==> config.mk <==
export PLATFORM = asap7
export DESIGN_NAME = ssd_scan_display_flat
export DESIGN_NICKNAME = d
export VERILOG_FILES = /design/src/rtl/ssd_scan_display_if.sv /design/src/rtl/ssd_scan_display.sv /design/src/flat_wrapper.sv
export SDC_FILE = /design/constraint.sdc
export NUM_CORES = 1
export LEC_CHECK = 0
export BUFFER_PORTS_ARGS = -buffer_cell BUFx2_ASAP7_75t_R
export CORE_MARGIN = 1.5
export CORE_UTILIZATION = 60
export CORNER = TC
export DETAILED_ROUTE_END_ITERATION = 10
export PLACE_DENSITY = 0.82
export SLEW_MARGIN = 10
export SYNTH_ARGS = -nofsm -noshare
export SYNTH_HDL_FRONTEND = slang
export SYNTH_SLANG_ARGS = --single-unit
==> constraint.sdc <==
# times in ps, capacitances in fF
create_clock -name clk -period 570 [get_ports clk]
set_clock_uncertainty 15 [all_clocks]
set_input_delay 114 -clock clk [delete_from_list [all_inputs] [get_ports clk]]
set_output_delay 114 -clock clk [all_outputs]
set_load 1 [all_outputs]
==> src/rtl/ssd_scan_display_if.sv <==
// Display bus: datapath-side inputs (raw nibbles, signed value, flags) and board-side
// outputs (segments, digit enables, overflow LED) of the seven-segment scan controller.
interface ssd_scan_display_if #(
  parameter int N_DIGITS = 4,
  parameter int W        = 8
);
  logic [4*N_DIGITS-1:0] raw;
  logic [W-1:0]          value;
  logic                  overflow;
  logic                  m;
  logic [6:0]            seg;
  logic [N_DIGITS-1:0]   an;
  logic                  overflow_led;

  modport master (output raw, value, overflow, m, input seg, an, overflow_led);
  modport slave  (input raw, value, overflow, m, output seg, an, overflow_led);
endinterface

==> src/rtl/ssd_scan_display.sv <==
// Time-multiplexed common-anode seven-segment controller: raw hex (m=0) or signed
// sign+magnitude with leading-zero blanking (m=1). Optional overflow blink: SSD_BLINK_EN.
module ssd_scan_display #(
  parameter int N_DIGITS     = 4,
  parameter int W            = 8,
  parameter int SCAN_DIV     = 50000,
  parameter int BLINK_FRAMES = 64
) (
  input  logic                clk,
  input  logic                rst_n,
  ssd_scan_display_if.slave   bus
);

  localparam int MAG_DIGITS = (W + 3) / 4;
  localparam int RAW_W      = 4 * N_DIGITS;
  localparam int CNT_W      = (SCAN_DIV > 1) ? $clog2(SCAN_DIV) : 1;
  localparam int IDX_W      = (N_DIGITS > 1) ? $clog2(N_DIGITS) : 1;

  localparam logic [6:0] SEG_BLANK = 7'b1111111;
  localparam logic [6:0] SEG_MINUS = 7'b0111111;

  if (N_DIGITS < MAG_DIGITS + 1) begin : g_bad_digits
    $error("ssd_scan_display: N_DIGITS=%0d too small for W=%0d plus sign", N_DIGITS, W);
  end
  if (SCAN_DIV < 1) begin : g_bad_div
    $error("ssd_scan_display: SCAN_DIV must be at least 1");
  end
  if (BLINK_FRAMES < 1) begin : g_bad_blink
    $error("ssd_scan_display: BLINK_FRAMES must be at least 1");
  end

  typedef struct packed {
    logic [RAW_W-1:0] raw;
    logic [W-1:0]     value;
    logic             overflow;
    logic             m;
  } frame_t;

  function automatic logic [6:0] hex_glyph(input logic [3:0] nib);
    logic [6:0] g;
    case (nib)
      4'h0: g = 7'b1000000;
      4'h1: g = 7'b1111001;
      4'h2: g = 7'b0100100;
      4'h3: g = 7'b0110000;
      4'h4: g = 7'b0011001;
      4'h5: g = 7'b0010010;
      4'h6: g = 7'b0000010;
      4'h7: g = 7'b1111000;
      4'h8: g = 7'b0000000;
      4'h9: g = 7'b0010000;
      4'hA: g = 7'b0001000;
      4'hB: g = 7'b0000011;
      4'hC: g = 7'b1000110;
      4'hD: g = 7'b0100001;
      4'hE: g = 7'b0000110;
      default: g = 7'b0001110;
    endcase
    return g;
  endfunction

  logic [CNT_W-1:0] cnt;
  logic [IDX_W-1:0] idx;
  logic             cnt_last;
  logic             idx_last;
  logic             frame_start;

  frame_t live;
  frame_t snap;
  frame_t src;

  assign cnt_last    = (cnt == CNT_W'(SCAN_DIV - 1));
  assign idx_last    = (idx == IDX_W'(N_DIGITS - 1));
  assign frame_start = (cnt == '0) && (idx == '0);

  assign live = '{raw: bus.raw, value: bus.value, overflow: bus.overflow, m: bus.m};

  // NOTE: sequential state uses non-blocking assignments so every register samples pre-edge values.
  always_ff @(posedge clk or negedge rst_n) begin
    if (!rst_n) begin
      cnt <= '0;
      idx <= '0;
    end else if (cnt_last) begin
      cnt <= '0;
      idx <= idx_last ? '0 : idx + 1'b1;
    end else begin
      cnt <= cnt + 1'b1;
    end
  end

  // The frame-start edge renders from the inputs being captured, not the stale snapshot.
  assign src = frame_start ? live : snap;

  logic [W-1:0]     mag;
  logic [RAW_W-1:0] mag_ext;
  logic [IDX_W-1:0] msd;
  logic             neg;
  logic [6:0]       seg_signed;
  logic [6:0]       seg_next;
  logic [N_DIGITS-1:0] an_next;

  // NOTE: every always_comb output gets a default first so no path can infer a latch.
  always_comb begin
    neg     = src.value[W-1];
    mag     = neg ? (-src.value) : src.value;
    mag_ext = RAW_W'(mag);
    msd     = '0;
    for (int k = 0; k < N_DIGITS; k++) begin
      if (mag_ext[4*k +: 4] != 4'h0) msd = IDX_W'(k);
    end

    if (idx <= msd)                           seg_signed = hex_glyph(mag_ext[{idx, 2'b00} +: 4]);
    else if (neg && (idx == msd + IDX_W'(1))) seg_signed = SEG_MINUS;
    else                                      seg_signed = SEG_BLANK;

    seg_next = src.m ? seg_signed : hex_glyph(src.raw[{idx, 2'b00} +: 4]);
    an_next  = ~(N_DIGITS'(1) << idx);
  end

  logic blank;

`ifdef SSD_BLINK_EN
  localparam int BF_W = (BLINK_FRAMES > 1) ? $clog2(BLINK_FRAMES) : 1;

  logic            phase;
  logic            phase_d;
  logic [BF_W-1:0] fcnt;
  logic [BF_W-1:0] fcnt_d;

  // Phase advances only across consecutive overflow frames; any clear frame restarts it.
  always_comb begin
    phase_d = phase;
    fcnt_d  = fcnt;
    if (frame_start) begin
      if (!(live.m & live.overflow)) begin
        phase_d = 1'b0;
        fcnt_d  = '0;
      end else if (snap.m & snap.overflow) begin
        if (fcnt == BF_W'(BLINK_FRAMES - 1)) begin
          fcnt_d  = '0;
          phase_d = ~phase;
        end else begin
          fcnt_d = fcnt + 1'b1;
        end
      end
    end
    blank = src.m & src.overflow & phase_d;
  end

  always_ff @(posedge clk or negedge rst_n) begin
    if (!rst_n) begin
      phase <= 1'b0;
      fcnt  <= '0;
    end else begin
      phase <= phase_d;
      fcnt  <= fcnt_d;
    end
  end
`else
  assign blank = 1'b0;
`endif

  // NOTE: the snapshot is a handful of flops, not a memory, so it is reset to a defined frame.
  always_ff @(posedge clk or negedge rst_n) begin
    if (!rst_n) begin
      snap             <= '0;
      bus.seg          <= SEG_BLANK;
      bus.an           <= '1;
      bus.overflow_led <= 1'b0;
    end else begin
      bus.seg <= seg_next;
      bus.an  <= blank ? '1 : an_next;
      if (frame_start) begin
        snap             <= live;
        bus.overflow_led <= live.m & live.overflow;
      end
    end
  end

endmodule

==> src/flat_wrapper.sv <==
// flat-port wrapper written by rule: the top's interface ports become plain ports
module ssd_scan_display_flat 
#(
  parameter int N_DIGITS     = 4,
  parameter int W            = 8,
  parameter int SCAN_DIV     = 50000,
  parameter int BLINK_FRAMES = 64
)
  (clk, rst_n, bus_raw, bus_value, bus_overflow, bus_m, bus_seg, bus_an, bus_overflow_led);
  ssd_scan_display_if #(.N_DIGITS(N_DIGITS), .W(W)) bus_i ();
  input  logic clk;
  input  logic rst_n;
  input wire logic [$bits(bus_i.raw)-1:0] bus_raw;
  input wire logic [$bits(bus_i.value)-1:0] bus_value;
  input wire logic [$bits(bus_i.overflow)-1:0] bus_overflow;
  input wire logic [$bits(bus_i.m)-1:0] bus_m;
  output wire logic [$bits(bus_i.seg)-1:0] bus_seg;
  output wire logic [$bits(bus_i.an)-1:0] bus_an;
  output wire logic [$bits(bus_i.overflow_led)-1:0] bus_overflow_led;
  assign bus_i.raw = bus_raw;
  assign bus_i.value = bus_value;
  assign bus_i.overflow = bus_overflow;
  assign bus_i.m = bus_m;
  assign bus_seg = bus_i.seg;
  assign bus_an = bus_i.an;
  assign bus_overflow_led = bus_i.overflow_led;
  ssd_scan_display #(.N_DIGITS(N_DIGITS), .W(W), .SCAN_DIV(SCAN_DIV), .BLINK_FRAMES(BLINK_FRAMES)) u_core (.clk(clk), .rst_n(rst_n), .bus(bus_i));
endmodule
# Word-level counts from Yosys, hierarchy flattened
# Memory sizes are Yosys's and may differ from the RTL's.
# Cells that the tools add are included.
# op_classes
n_addsub	4
n_mul	0
n_div	0
order_cmp	1
n_eq_ne	3
shifts	3
n_mux	8
bitwise	2
n_reduce_logical	5
# ops
cell	n
indexed part select 16 x 5 -> 4 bit	2
two-way mux 26 bit	1
two-way mux 7 bit	3
adder 16 x 1 -> 16 bit (second input constant)	1
== test 16 bit (second input constant)	1
zero test 16 bit	1
two-way mux 16 bit	1
two-way mux 8 bit	1
negation 8 bit	1
inverter 4 bit	1
nonzero test 4 bit	1
<< shifter 1 x 2 -> 4 bit (first input constant)	1
adder 1 x 1 -> 2 bit (second input constant)	1
adder 2 x 1 -> 2 bit (second input constant)	1
== test 2 bit	1
== test 2 bit (second input constant)	1
less-or-equal comparator 2 x 1 -> 1 bit	1
logical AND 1 bit	2
zero test 2 bit	1
two-way mux 2 bit	1
AND 1 bit	1
two-way mux 1 bit	1
# totals
regBits	56
latch_bits	0
ram_bits	0
mem_bits_ro	224
input_bits	28
output_inout_bits	12
n_memories	2
# mem_list
name	words	word_bits	read_ports	rd_clocked_by_memory_dff	wr	line_no	text
(name not given)	16	7	1	0	0	ssd_scan_display.sv:41	case (nib)
(name not given)	16	7	1	0	0	ssd_scan_display.sv:41	

# Logic depth before layout (Yosys ltp)
# Gate-level depths: netlist (run 1).
# depth
depth_word	13
depth_mapped	13
ltp_nobuf	10

# Worst setup path after synthesis (run 1)
# No wires, ideal clock.
# synth_timing
path_kind	input to register
start	input bus_value[1]
end	register, netlist name u_core.bus.seg[6]
setup_ps	26.7
t_arrival_ps	417.2
required_time_ps	528.3
slack_ps	111.0
path_stages	9
path_cell_list	BUFx2 OR4x1 OR4x1 AND2x2 OA33x2 OA221x2 OR5x1 OA211x2 AOI211x1
# synth_between
elab_chain_cells	11
elab_cells_between_ends	14
# synth_lines
item	line_no	text
start: declaration	flat_wrapper.sv:14	input wire logic [$bits(bus_i.value)-1:0] bus_value;
two-way mux 26 bit (*)	ssd_scan_display.sv:92	assign src = frame_start ? live : snap;
negation 8 bit	ssd_scan_display.sv:105	mag = neg ? (-src.value) : src.value;
two-way mux 8 bit (*)	ssd_scan_display.sv:105	
branches (longest 6 deep; another with memory read (16 x 7 bit))	n/a	
two-way mux 7 bit (*)	ssd_scan_display.sv:112	if (idx <= msd) seg_signed = hex_glyph(mag_ext[{idx, 2'b00} +: 4]);
two-way mux 7 bit (*)	ssd_scan_display.sv:116	seg_next = src.m ? seg_signed : hex_glyph(src.raw[{idx, 2'b00} +: 4]);
via u_core.seg_next[6]	ssd_scan_display.sv:99	logic [6:0] seg_next;
# Mark *: on every way through the listed nets, which the timed path passes.
# A chain may end at the register's enable or synchronous reset.

# Worst setup path in the final report (run 1)
# layout_timing
start	register u_core.cnt[0]
end	register, netlist name u_core.bus.seg[6]
# layout_between
elab_chain_cells	13
elab_cells_between_ends	18
# layout_lines
item	line_no	text
start: declaration	ssd_scan_display.sv:62	logic [CNT_W-1:0] cnt;
start signal: assignment	ssd_scan_display.sv:87	cnt <= cnt + 1'b1;
zero test 16 bit (*)	ssd_scan_display.sv:74	assign frame_start = (cnt == '0) && (idx == '0);
logical AND 1 bit (*)	ssd_scan_display.sv:74	
two-way mux 26 bit (*)	ssd_scan_display.sv:92	
branches (longest 9 deep; another with negation 8 bit)	n/a	
two-way mux 7 bit (*)	ssd_scan_display.sv:116	
via u_core.seg_next[6]	ssd_scan_display.sv:99	
# Marks and branches as above.

==> impl.org, run 1 <==
** Status
- The run finished with clean final reports.

** Power and ir drop
- Leakage :: just over 40 nW
- Net switching power of the design :: about 0.06 mW
- Portion of total power attributed to sequential cells :: 0.497
- IR analysis of the VDD net gives a maximum drop of 1.177 mV.
- Of the total power, the share spent switching nets is 0.3369.
- Power spread over the standard cell area amounts to 3034 nW/um^2.
- Share of total power in combinational logic :: 0.245
- Internal Dissipation :: 0.1186 mW
- Of the total power, the clock network draws 0.257.

** Layout
- Ratio of cells with drive above 1 in the final layout :: 0.3533
- Fill cell count :: 466
- Number of diodes :: 0
- In the final design database the tool counted 478 nets.
- The top cell types in the final layout, fill and taps aside, are DFFASRHQNx1, TIEHIx1, BUFx2.
- At the end of the flow the core is filled with cells to 0.6875.
- Across the whole layout, storage elements account for 20.85 sq um.
- Compared with the post-synthesis result, the final layout area differs by 11.84%.
- Area of the multi-input gates :: 28.61 sq um

** Placement
- Prior to clock tree synthesis, the placed netlist has a worst setup slack of 75.75 ps.
- Estimated wirelength of the detail-placed design :: 721.2 um
- Buffers placed on the I/O ports in this run total 39.
- Final weighted congestion in routability-driven placement :: 0.5150

** Clocking
- TritonCTS built the clock tree.
- After clock tree synthesis, the clock-pin slew on the worst setup and hold paths is 46 ps.
- Longest Clk Path Bufs :: 2
- Cell at the root of the clock tree :: BUFx2
- The H-tree was split into 2 levels.
- Worst-skew pair later-pin latency :: 59 ps
- Number of buffers inserted during clock tree synthesis :: 5
- Once the clock tree was built, the resizer swapped 0 gates to a different size.
- After clock tree synthesis, the setup repair step added 0 buffers.
- The number of hold buffers added after CTS was 0.
- TritonCTS Sinks :: 55

** Route
- The routed design has approximately 940 um of wire.
- After detailed routing, the average wire length per cell comes to between 1.5 and 2 um.
- The first detailed-routing pass ran for 4 iterations.
- In the detailed route, the total length drawn on M4 is 105 um.
- The detail route stage leaves a number of antenna-violating nets equal to 0.
- DRC viols :: 0
- The routed layout has 3675 vias.
- Violation count after the first detailed-route iteration :: 160
- Post-DR vias/cell :: 7.095
- In the detailed route, the total length drawn on M3 is ~450 um.
- Total routed wire length on the M2 layer :: 366 um

** STA
- The worst path meets setup with 75.80 ps of slack.
- Max_slew headroom :: 0.1348
- The number of hold violations in the final report was 0.
- Timing would allow up to 2023 MHz.
- At the pin with the least slew margin, the transition time is 276.9 ps.
- RSZ-0062 raised after global routing :: no
- Setup violations remaining at the end of the flow were counted as 0.
- Fin crit period :: around 500 ps
- Dividing the final minimum period by the clock period gives 0.8670.
- Count of final max-slew check failures :: 0
- Adding up every negative setup slack in the final design gives 0 ps.

** Global routing
- The via count of the first global-routing pass came to 3325.
- Summed over all layers, the global routing overflow is 0.
- Largest net degree at the start of global routing :: 56
- The first global-routing pass estimated between 1500 and 2000 um of wire.
- In the global route stage, overall resource usage came out at 0.07655.

** Yosys
- Post-synthesis cell count :: 366
- The netlist uses 42 different library cells.
- In this run the cell area of the synthesized design comes to 52.72 sq um.
- Ys flop type :: DFFASRHQNx1
- Mean Syn Cell Area :: 0.1440 sq um
- For this run, the number of Yosys warnings is 1.
- For this run, the register share of the synthesized area comes to 0.3955.
- Proportion of register bits with asynchronous set or reset after synthesis :: 1.000
- FF+latch count, synth :: 55

** Flow run
- Max-cap check violation count :: 0

** Floorplan
- The initial utilization of the core area, before any placement, comes to 0.6148.
- After floorplanning, the core was sized to cover 85.76 sq um.
- Die Span Y :: 12.37 um
- Width of the chip :: ~12 um
- The die covers ~150 sq um.
- Standard-cell rows :: 34
- Pin placement for this block handled 40 I/O pins.

** Min path
- Min-Delay Path Depth :: 0
- The startpoint identified for the worst hold timing path is u_core.cnt[0].
- End point of the worst hold path :: u_core.cnt[0]
- Type of the tightest min-delay check :: flip-flop to flip-flop

** Worst setup path
- Setup CP Type :: flip-flop to flip-flop
- Required time reported for the critical path endpoint :: slightly below 600 ps
- STA classifies the critical path startpoint as a flip-flop.
- Reg-to-reg endpoint :: u_core.bus.seg[6]
- Across all register-to-register paths, the minimum setup slack is 76 ps.
- Worst-path cell chain :: AND4x1, AND3x4, NAND2x2, BUFx3, OA211x2, OA21x2, NOR2x1, OR4x1, OA211x2, AOI211x1
- Capturing element type of the critical path :: flip-flop
- On the worst path, the slowest cell contributes a delay of 88 ps.
- Along the worst path, the maximum fanout reaches 27.
- Cell seen most often among critical-path stages :: OA211x2
- Crit-path slowest cell :: DFFASRHQNx1
- Critical path data arrival time :: between 500 and 600 ps
- For the worst flop-to-flop path, the logic depth is 10.
- The startpoint identified for the worst register-to-register timing path is u_core.cnt[0].
routing by layer:
layer / vias to the layer above / track usage / share of wire
M4: 21 / 0.02200 / 0.11
M7: - / 0 / 0
M5: 0 / 0.01617 / 0.024
M3: 230 / 0.1437 / 0.47
M6: 0 / 0 / 0
M2: 2021 / 0.1934 / 0.39
M1: 1403 / - / -
cell type report:
class,instances,area share
Multi-Input combinational cell,259,0.4852
Tap cell,68,0.03363
Clock inverter,1,0.001236
Inverter,31,0.02399
Clock buffer,6,0.007418
Sequential cell,55,0.3536
Timing Repair Buffer,43,0.05415
Tie cell,55,0.04080
power by group through the flow:
stage	Clock (mW)	Combinational, mW	Sequential [mW]
floorplan	0	0.0343	0.0917
global placement	0	0.0432	0.0920
detailed placement	0	0.0437	0.0921
CTS	0.0461	0.0438	0.0890
global route	0.0495	0.0463	0.0892
finish	0.0461	0.0439	0.0889
worst max path at each step:
| stage | startpoint | end | slack, ps | cells past startpoint |
|---|---|---|---|---|
| 2_1_floorplan | bus_value[1] | u_core.bus.seg[6] | 111 | 9 |
| 3_3_place_gp | bus_value[1] | u_core.bus.seg[6] | 81 | 9 |
| 3_5_place_dp | bus_value[1] | u_core.bus.seg[6] | 76 | 9 |
| 4_1_cts | u_core.cnt[0] | u_core.bus.seg[6] | 79 | 9 |
| 5_1_grt | u_core.cnt[0] | u_core.bus.seg[6] | 60 | 10 |
| 6_report | u_core.cnt[0] | u_core.bus.seg[6] | 76 | 10 |
cells by family after synthesis:
family | share of synthesized area
simple gates | 0.2420
compound gates | 0.2500
flops | 0.3955
buf+inv | 0.06112
xor+xnor | 0.04563
fa+ha+maj | 0.004978
other cells | 0.0008296
registers in the layout, indices dropped and copies added, names as in the netlist:
signal                   count
u_core.idx                   2
u_core.bus.an                4
u_core.cnt                  16
u_core.bus.seg               7
u_core.snap                 25
u_core.bus.overflow_led      1
cells in the mapped netlist, drive strengths merged, types with 3 or more instances:
library cell / count / area share
NAND2: 25 / 0.044
INV: 31 / 0.027
NOR3: 3 / 0.0091
OR2: 10 / 0.017
NOR2: 10 / 0.017
AO21: 19 / 0.032
AOI21: 8 / 0.018
OAI21: 27 / 0.060
OR3: 15 / 0.025
XNOR2: 6 / 0.018
OR4: 11 / 0.021
AO221: 5 / 0.014
XOR2: 9 / 0.027
AND2: 26 / 0.043
AND4: 9 / 0.018
AND3: 18 / 0.035
BUF: 20 / 0.034
DFFASRHQN: 55 / 0.40
OA21: 24 / 0.046
OA211: 10 / 0.022
OA33: 4 / 0.011
worst max-delay path: cells and delay by family, from the launching register on:
family          cells  cell delay, ps
compound gates      4             116
buf+inv             1              52
flops               1              88
simple gates        5             195
metrics by stage:
| stage | std cells | area (sq um) | hold WS (ps) | power (mW) |
|---|---|---|---|---|
| finish | 518 | 58.96 | 49.18 | 0.1789 |
| global route | 518 | 58.96 | 48.03 | 0.1850 |
| CTS | 518 | 58.96 | 49.30 | 0.1789 |
| detailed placement | 511 | 58.45 | 49.49 | 0.1358 |
| global placement | 511 | 58.45 | 47.95 | 0.1352 |
| floorplan | 420 | 55.08 | 44.64 | 0.1260 |
Power figures use the tool's default switching activity.
==> run 2, diff against run 1 <==
CORE_ASPECT_RATIO = 0.7   (was default)
CORE_MARGIN = 1   (was 1.5)
GPL_ROUTABILITY_DRIVEN = 0   (was default)
==> run 2 against run 1 <==
- die area is 15% lower
- count of clock-buffer cells in the layout stayed put
- final area is 0.22% higher
- first-iteration DRC count is 32% lower
- highest routed layer unchanged
- worst setup slack worse by 14 ps
- utilization is 1.5 points higher
- cell count is 1.9% lower
==> impl.org, run 2 (same netlist as run 1, synthesis figures left out) <==
** Status
- The run finished with clean final reports.

** Worst setup path
- The worst register-to-register path begins at u_core.cnt[0].
- Critical path launch point :: u_core.cnt[0]
- Nature of the critical path startpoint :: flip-flop
- The setup slack of the most critical reg-to-reg path was 61 ps (-14 ps).
- The peak fanout along the critical path was 20 (-26%).
- The required time at the worst-slack endpoint was 597 ps (+4 ps).
- Critical path data arrival time :: 536 ps (+18 ps)
- Setup CP Type :: flip-flop to flip-flop
- The cell depth of the worst flop-to-flop path is 10 (unchanged).
- The endpoint identified for the worst register-to-register timing path is u_core.bus.seg[6].
- The worst setup path is captured at a flip-flop.

** Layout
- The number of filler cells placed in the layout came to 434 (-6.9%).
- In the layout the commonest cells are DFFASRHQNx1, TIEHIx1, BUFx2.
- The layout net count is 480 (+0.42%).
- The flip-flop count of the largest register, all copies and words added is 25 (unchanged).
- The fraction of final layout cells sized beyond drive strength 1 came to 0.3562 (+0.002861).
- Relative area change from synthesis to final layout :: 12.09%
- Final instance count without filler cells :: 508 (-1.9%)
- Counting flops per register, the top entry is u_core.snap.
- In the final layout, the registers with the most flip-flops are u_core.snap: 25 flops, u_core.cnt: 16 flops, u_core.bus.seg: 7 flops.
- Number of diodes :: 0 (unchanged)

** Clocking
- Cell at the root of the clock tree :: BUFx4
- The number of sinks driven by the clock tree is 55 (unchanged).
- The number of buffers inserted by hold repair at cts is 0 (unchanged).
- The insertion delay of the later-clocked pin in the worst-skew pair is 61 ps (+2 ps).
- TritonCTS built the clock tree.
- Number of buffers inserted during clock tree synthesis :: 5 (unchanged)
- # resized after CTS :: 0 (unchanged)
- The number of setup buffers added after CTS was 0 (unchanged).
- The largest buffer count on any clock path came to 2 (unchanged).
- The clock-pin slew of the registers on the worst-case setup and hold paths is 30 ps (-17 ps).
- The total number of H-tree levels was 2 (unchanged).

** Power and ir drop
- Peak supply drop :: 2.227 mV (+89%)
- Areal power density over the cells :: 3296 nW/um^2 (+8.6%)
- The total chip power was 0.1948 mW (+8.9%).
- Leakage :: 41.07 nW (+2.1%)

** Route
- The final routed wire length divided by cell count is 1.963 um (+7.9%).
- The number of design-rule violations left by the first detailed-router iteration is 109 (-32%).
- Detailed-routed wire length on M3 :: 467 um (+4.7%)
- The via-per-instance ratio was 7.467 (+5.2%).
- Number of nets with antenna violations after routing :: 0 (unchanged)
- The length of routed M4 wiring came to 135 um (+29%).
- DRT Pass-1 Iters :: 4 (unchanged)
- Total routed wire length on the M2 layer :: 373 um (+1.9%)
- The total via count after detailed routing came to 3793 (+3.2%).
- WL final :: 997 um (+5.8%)
- The remaining design rule violation count came to 0 (unchanged).

** STA
- Count of final max-slew check failures :: 0 (unchanged)
- Ratio of final minimum period to clock period :: 0.8922 (+0.02517)
- Final hold violation count :: 0 (unchanged)
- The final setup violation count was 0 (unchanged).
- Maximum operating frequency :: 1966 MHz (-2.8%)
- Tightest Pin Transition :: 181.1 ps (-95.75 ps)
- Setup repair after global routing left no endpoint under its margin.
- The final setup TNS was 0 ps (unchanged).
- The normalized max-slew margin was 0.4340 (+0.2992).
- The final critical path time including I/O delays and setup came to 508.5 ps (+14.34 ps).

** Floorplan
- The total I/O pin count is 40 (unchanged).
- The core footprint is 84.10 sq um (-1.9%).
- The vertical extent of the die came to 9.842 um (-20%).
- Starting density of the core :: 0.6269 (+0.01216)
- Width of the chip :: 13.20 um (+6.7%)
- Area of the die :: 129.9 sq um (-15%)
- Standard-cell rows :: 28 (-18%)

** Global routing
- The largest net degree at the start of global routing is 38 (-32%).
- First-pass GRT wire length :: 1626 um (+3.8%)
- The leftover overflow at the end of global routing was 0 (unchanged).
- Vias in the first global route :: 3391 (+2.0%)
- The all-layer global routing usage was 0.09537 (+0.01882).

** Min path
- The number of stages on the worst hold path is 0 (unchanged).
- The worst hold path terminates at u_core.cnt[0].
- The worst hold path begins at u_core.cnt[0].
- The path class of the tightest hold or removal check is flip-flop to flip-flop.

** Flow run
- Max-cap check violation count :: 0 (unchanged)

** Placement
- Count of placed standard cells including taps :: 501 (-2.0%)
- PortBufs :: 39 (unchanged)
- The detailed placer's ending HPWL came to 752.8 um (+4.4%).
run 2: changes by cell type in the layout (fill, tap and decap cells not counted), sizes merged:
| cell | change |
|---|---|
| BUF | +2 |
run 2: worst max path at each step:
stage          slack (ps)                end  cells past startpoint
3_3_place_gp           77  u_core.bus.seg[6]                     10
6_report               61  u_core.bus.seg[6]                     10
5_1_grt                47  u_core.bus.seg[6]                     10
2_1_floorplan         111  u_core.bus.seg[6]                      9
3_5_place_dp           67  u_core.bus.seg[6]                     10
4_1_cts                66  u_core.bus.seg[6]                     10
run 2: layer usage:
metal,track usage,vias up,share of wire
M6,0,0,0
M1,-,1407,-
M5,0.01834,0,0.020
M3,0.1785,306,0.47
M4,0.02934,24,0.14
M7,0,-,0
M2,0.2412,2056,0.37
run 2: where the power goes:
part / switching (mW) / internal (mW) / total, mW
logic: 0.0237 / 0.0207 / 0.0444
clock network: 0.0364 / 0.0246 / 0.0610
registers: 0.00252 / 0.0868 / 0.0893
run 2: layout make-up:
class                      count  area (sq um)  share of cell area
tie                           55         2.406             0.04071
sequential                    55         20.85              0.3528
tap                           56         1.633             0.02763
clock inverter                 1        0.1021            0.001727
multi-input combinational    259         28.61              0.4841
inverter                      31         1.414             0.02393
clock buffer                   6        0.7144             0.01209
timing repair buffer          45         3.368             0.05699
run 2: per-stage QoR:
step	hold WS, ps	utilization	setup WS (ps)	instance area [sq um]
global placement	46.59	0.6930	77.34	58.28
detailed placement	48.86	0.6930	66.57	58.28
global route	51.71	0.7027	46.56	59.09
finish	50.41	0.7027	61.45	59.09
floorplan	44.64	-	111.0	55.08
CTS	49.99	0.7027	66.38	59.09
run 2: worst max-delay path: stages (launching register included):
cell	delay, ps
DFFASRHQNx1	82
AND4x1	55
AND3x4	46
NAND2x2	38
OAI21x1	38
INVx2	18
OA33x2	43
OA221x2	47
OR5x1	46
OA211x2	39
AOI211x1	15
==> run 3, diff against run 2 <==
CORE_UTILIZATION = 54   (was 60)
PLACE_DENSITY = 0.78   (was 0.82)
clock period = 430 ps   (was 570 ps; I/O delays follow)
==> run 3 against run 2 <==
- sequential share of layout area down 3.0 points
- highest routed layer unchanged
- worst setup slack worse by 54 ps
- non-clock buffer count up 51
- largest cell class unchanged
- clock power up 42%
==> impl.org, run 3 (same netlist as run 1, synthesis figures left out) <==
** Route
- The final routed wire length divided by cell count came to 1.849 um (-5.8%).
- The final wirelength was 1043 um (+4.6%).
- Number of nets with antenna violations after routing :: 0 (unchanged)
- Violation count after the first detailed-route iteration :: 146 (+34%)
- DRC viols :: 0 (unchanged)
- The via-per-instance ratio is 7.106 (-4.8%).
- DRT Pass-1 Iters :: 4 (unchanged)
- Number of vias in the routed layout :: 4008 (+5.7%)

** Clocking
- The total number of H-tree levels is 2 (unchanged).
- Worst-skew pair later-pin latency :: 63 ps (+2 ps)
- The clock-pin slew of the registers on the worst-case setup and hold paths came to 32 ps (+2 ps).
- TritonCTS built the clock tree.
- Longest Clk Path Bufs :: 2 (unchanged)
- TritonCTS Sinks :: 55 (unchanged)
- The number of buffers inserted during clock tree synthesis was 5 (unchanged).
- Cell at the root of the clock tree :: BUFx4
- Number of buffers inserted by hold repair at cts :: 0 (unchanged)

** Layout
- Register with the most flip-flops :: u_core.snap
- NumNets Final :: 531 (+11%)
- The final instance area came to 64.65 sq um (+9.4%).
- Area of the multi-input gates :: 28.91 sq um (+1.1%)
- The top cell types in the final layout, fill and taps aside, are DFFASRHQNx1, TIEHIx1, BUFx3.
- The flip-flop count of the largest register, all copies and words added was 25 (unchanged).
- The fraction of final layout cells sized beyond drive strength 1 is 0.4286 (+0.07238).
- The flip-flop and latch area was 20.85 sq um (unchanged).
- Fill cell count :: 464 (+6.9%)
- Largest registers :: u_core.snap: 25 flops, u_core.cnt: 16 flops, u_core.bus.seg: 7 flops
- Number of diodes :: 0 (unchanged)
- Relative area change from synthesis to final layout :: 22.62%

** Worst setup path
- Worst-path cell chain :: AND4x2, AND3x4, NAND2x2, OAI21x1, INVx2, OA33x2, OA221x2, BUFx6f, XNOR2x2, AND2x2, OA33x2
- The stage delay of the slowest cell on the critical path came to 66 ps (-16 ps).
- Worst-path fanout max :: 8 (-60%)
- The largest individual stage delay along the critical path comes from the cell DFFASRHQNx1.
- In this design, the critical path's most frequently occurring cell is OA33x2.
- Flop-to-flop setup slack :: 7 ps (-54 ps)
- Grouping stages by cell kind, the critical path spends the most delay in compound AO/OA/AOI/OAI gates.
- The worst setup path is captured at a flip-flop.
- The required time at the worst-slack endpoint was 473 ps (-125 ps).
- The total buffers and inverters traversed by the critical path is 2 (+1).
- The startpoint identified for the worst register-to-register timing path is u_core.cnt[14].
- Critical path data arrival time :: 465 ps (-71 ps)
- The critical path starts at u_core.cnt[14].
- Setup CP Type :: flip-flop to flip-flop
- Nature of the critical path startpoint :: flip-flop

** Power and ir drop
- Total power :: 0.2692 mW (+38%)
- The total power per unit cell area was 4165 nW/um^2 (+26%).
- Leakage :: 51.28 nW (+25%)
- Peak supply drop :: 1.796 mV (-19%)

** Floorplan
- The floorplan row count came to 30 (+7.1%).
- Die Span Y :: 10.27 um (+4.3%)
- The starting density of the core is 0.5529 (-0.07400).
- Placeable core area :: 95.35 sq um (+13%)
- The total I/O pin count came to 40 (unchanged).
- The width of the chip came to 13.81 um (+4.6%).
- The die footprint was 141.8 sq um (+9.1%).

** Status
- The flow ran to the end, and the final reports show no timing, DRC or antenna violations.

** Placement
- The detailed placer's ending HPWL was 792.8 um (+5.3%).
- PortBufs :: 39 (unchanged)
- Placed standard-cell area :: 62.33 sq um (+7.0%)

** STA
- Fin crit period :: 422.7 ps (-85.88 ps)
- Accumulated negative setup slack :: 0 ps (unchanged)
- The final setup violation count is 0 (unchanged).
- Max_slew headroom :: 0.5755 (+0.1415)
- Count of final max-slew check failures :: 0 (unchanged)
- Maximum operating frequency :: 2366 MHz (+20%)
- The number of hold violations in the final report was 0 (unchanged).
- The measured slew at the worst slew-check pin was 135.8 ps (-45.28 ps).
- The share of the clock period used by the worst path is 0.9830 (+0.09076).

** Global routing
- The all-layer global routing usage came to 0.08902 (-0.006346).
- Largest net degree at the start of global routing :: 25 (-34%)
- First-pass GRT wire length :: 1678 um (+3.2%)
- Leftover overflow at the end of global routing :: 0 (unchanged)
- The via count of the first global-routing pass came to 3490 (+2.9%).

** Flow run
- The number of maximum-capacitance constraint violations came to 0 (unchanged).

** Min path
- The min-delay analysis places its worst path in the category primary input to asynchronous set/reset pin.
## run 3: cell count changes in the layout (fill, tap and decap cells not counted), sizes merged
| cell | delta |
|---|---|
| CKINVDC | +1 |
| BUF | +51 |
## run 3: metal layers
layer,track usage,wire (um),share of wire,vias to the layer above
M1,-,-,-,1510
M2,0.2239,387,0.37,2187
M3,0.1601,485,0.47,289
M4,0.03708,150,0.14,22
M5,0.01685,19,0.018,0
M6,0,0,0,0
M7,0,0,0,-
## run 3: cell type report
cell class | count | area share
well taps | 60 | 0.02706
tie cells | 55 | 0.03721
clock buffers | 6 | 0.01060
inverters | 31 | 0.02188
flip-flops and latches | 55 | 0.3225
clock inverters | 2 | 0.006991
repair buffers | 96 | 0.1265
multi-input cells | 259 | 0.4472
## run 3: worst paths after layout
| path | end | cells past startpoint |
|---|---|---|
| min in group clk | u_core.snap[17] | 2 |
| max reg2reg | u_core.bus.seg[0] | 11 |
| max | u_core.bus.seg[0] | 11 |
| min | u_core.cnt[5] | 1 |
| max in group asynchronous | u_core.snap[4] | 2 |
| min reg2reg | u_core.snap[4] | 1 |
## run 3: power by group
| part | total (mW) | switching (mW) | leakage, nW | internal [mW] |
|---|---|---|---|---|
| logic | 0.0645 | 0.0326 | 40.7 | 0.0318 |
| clock network | 0.0867 | 0.0538 | 1.14 | 0.0328 |
| registers | 0.118 | 0.00316 | 9.41 | 0.115 |
| total | 0.269 | 0.0896 | 51.3 | 0.180 |
## run 3: repair_timing
action / 4_1_cts / 5_1_grt
setup endpoints to repair: 1 / 6
resized for setup: 0 / 4
setup buffers: 1 / 8
pin swaps: 1 / 6
endpoints found under the hold margin: 0 / 0
## run 3: per-stage QoR
stage	setup slack (ps)	util	cells	hold WS, ps
2_1_floorplan	-0.9801	-	420	44.28
3_3_place_gp	-3.103	0.6537	547	51.44
3_5_place_dp	-4.997	0.6537	547	51.56
4_1_cts	2.370	0.6671	556	21.31
5_1_grt	-0.1803	0.6780	564	21.12
6_report	7.331	0.6780	564	20.39
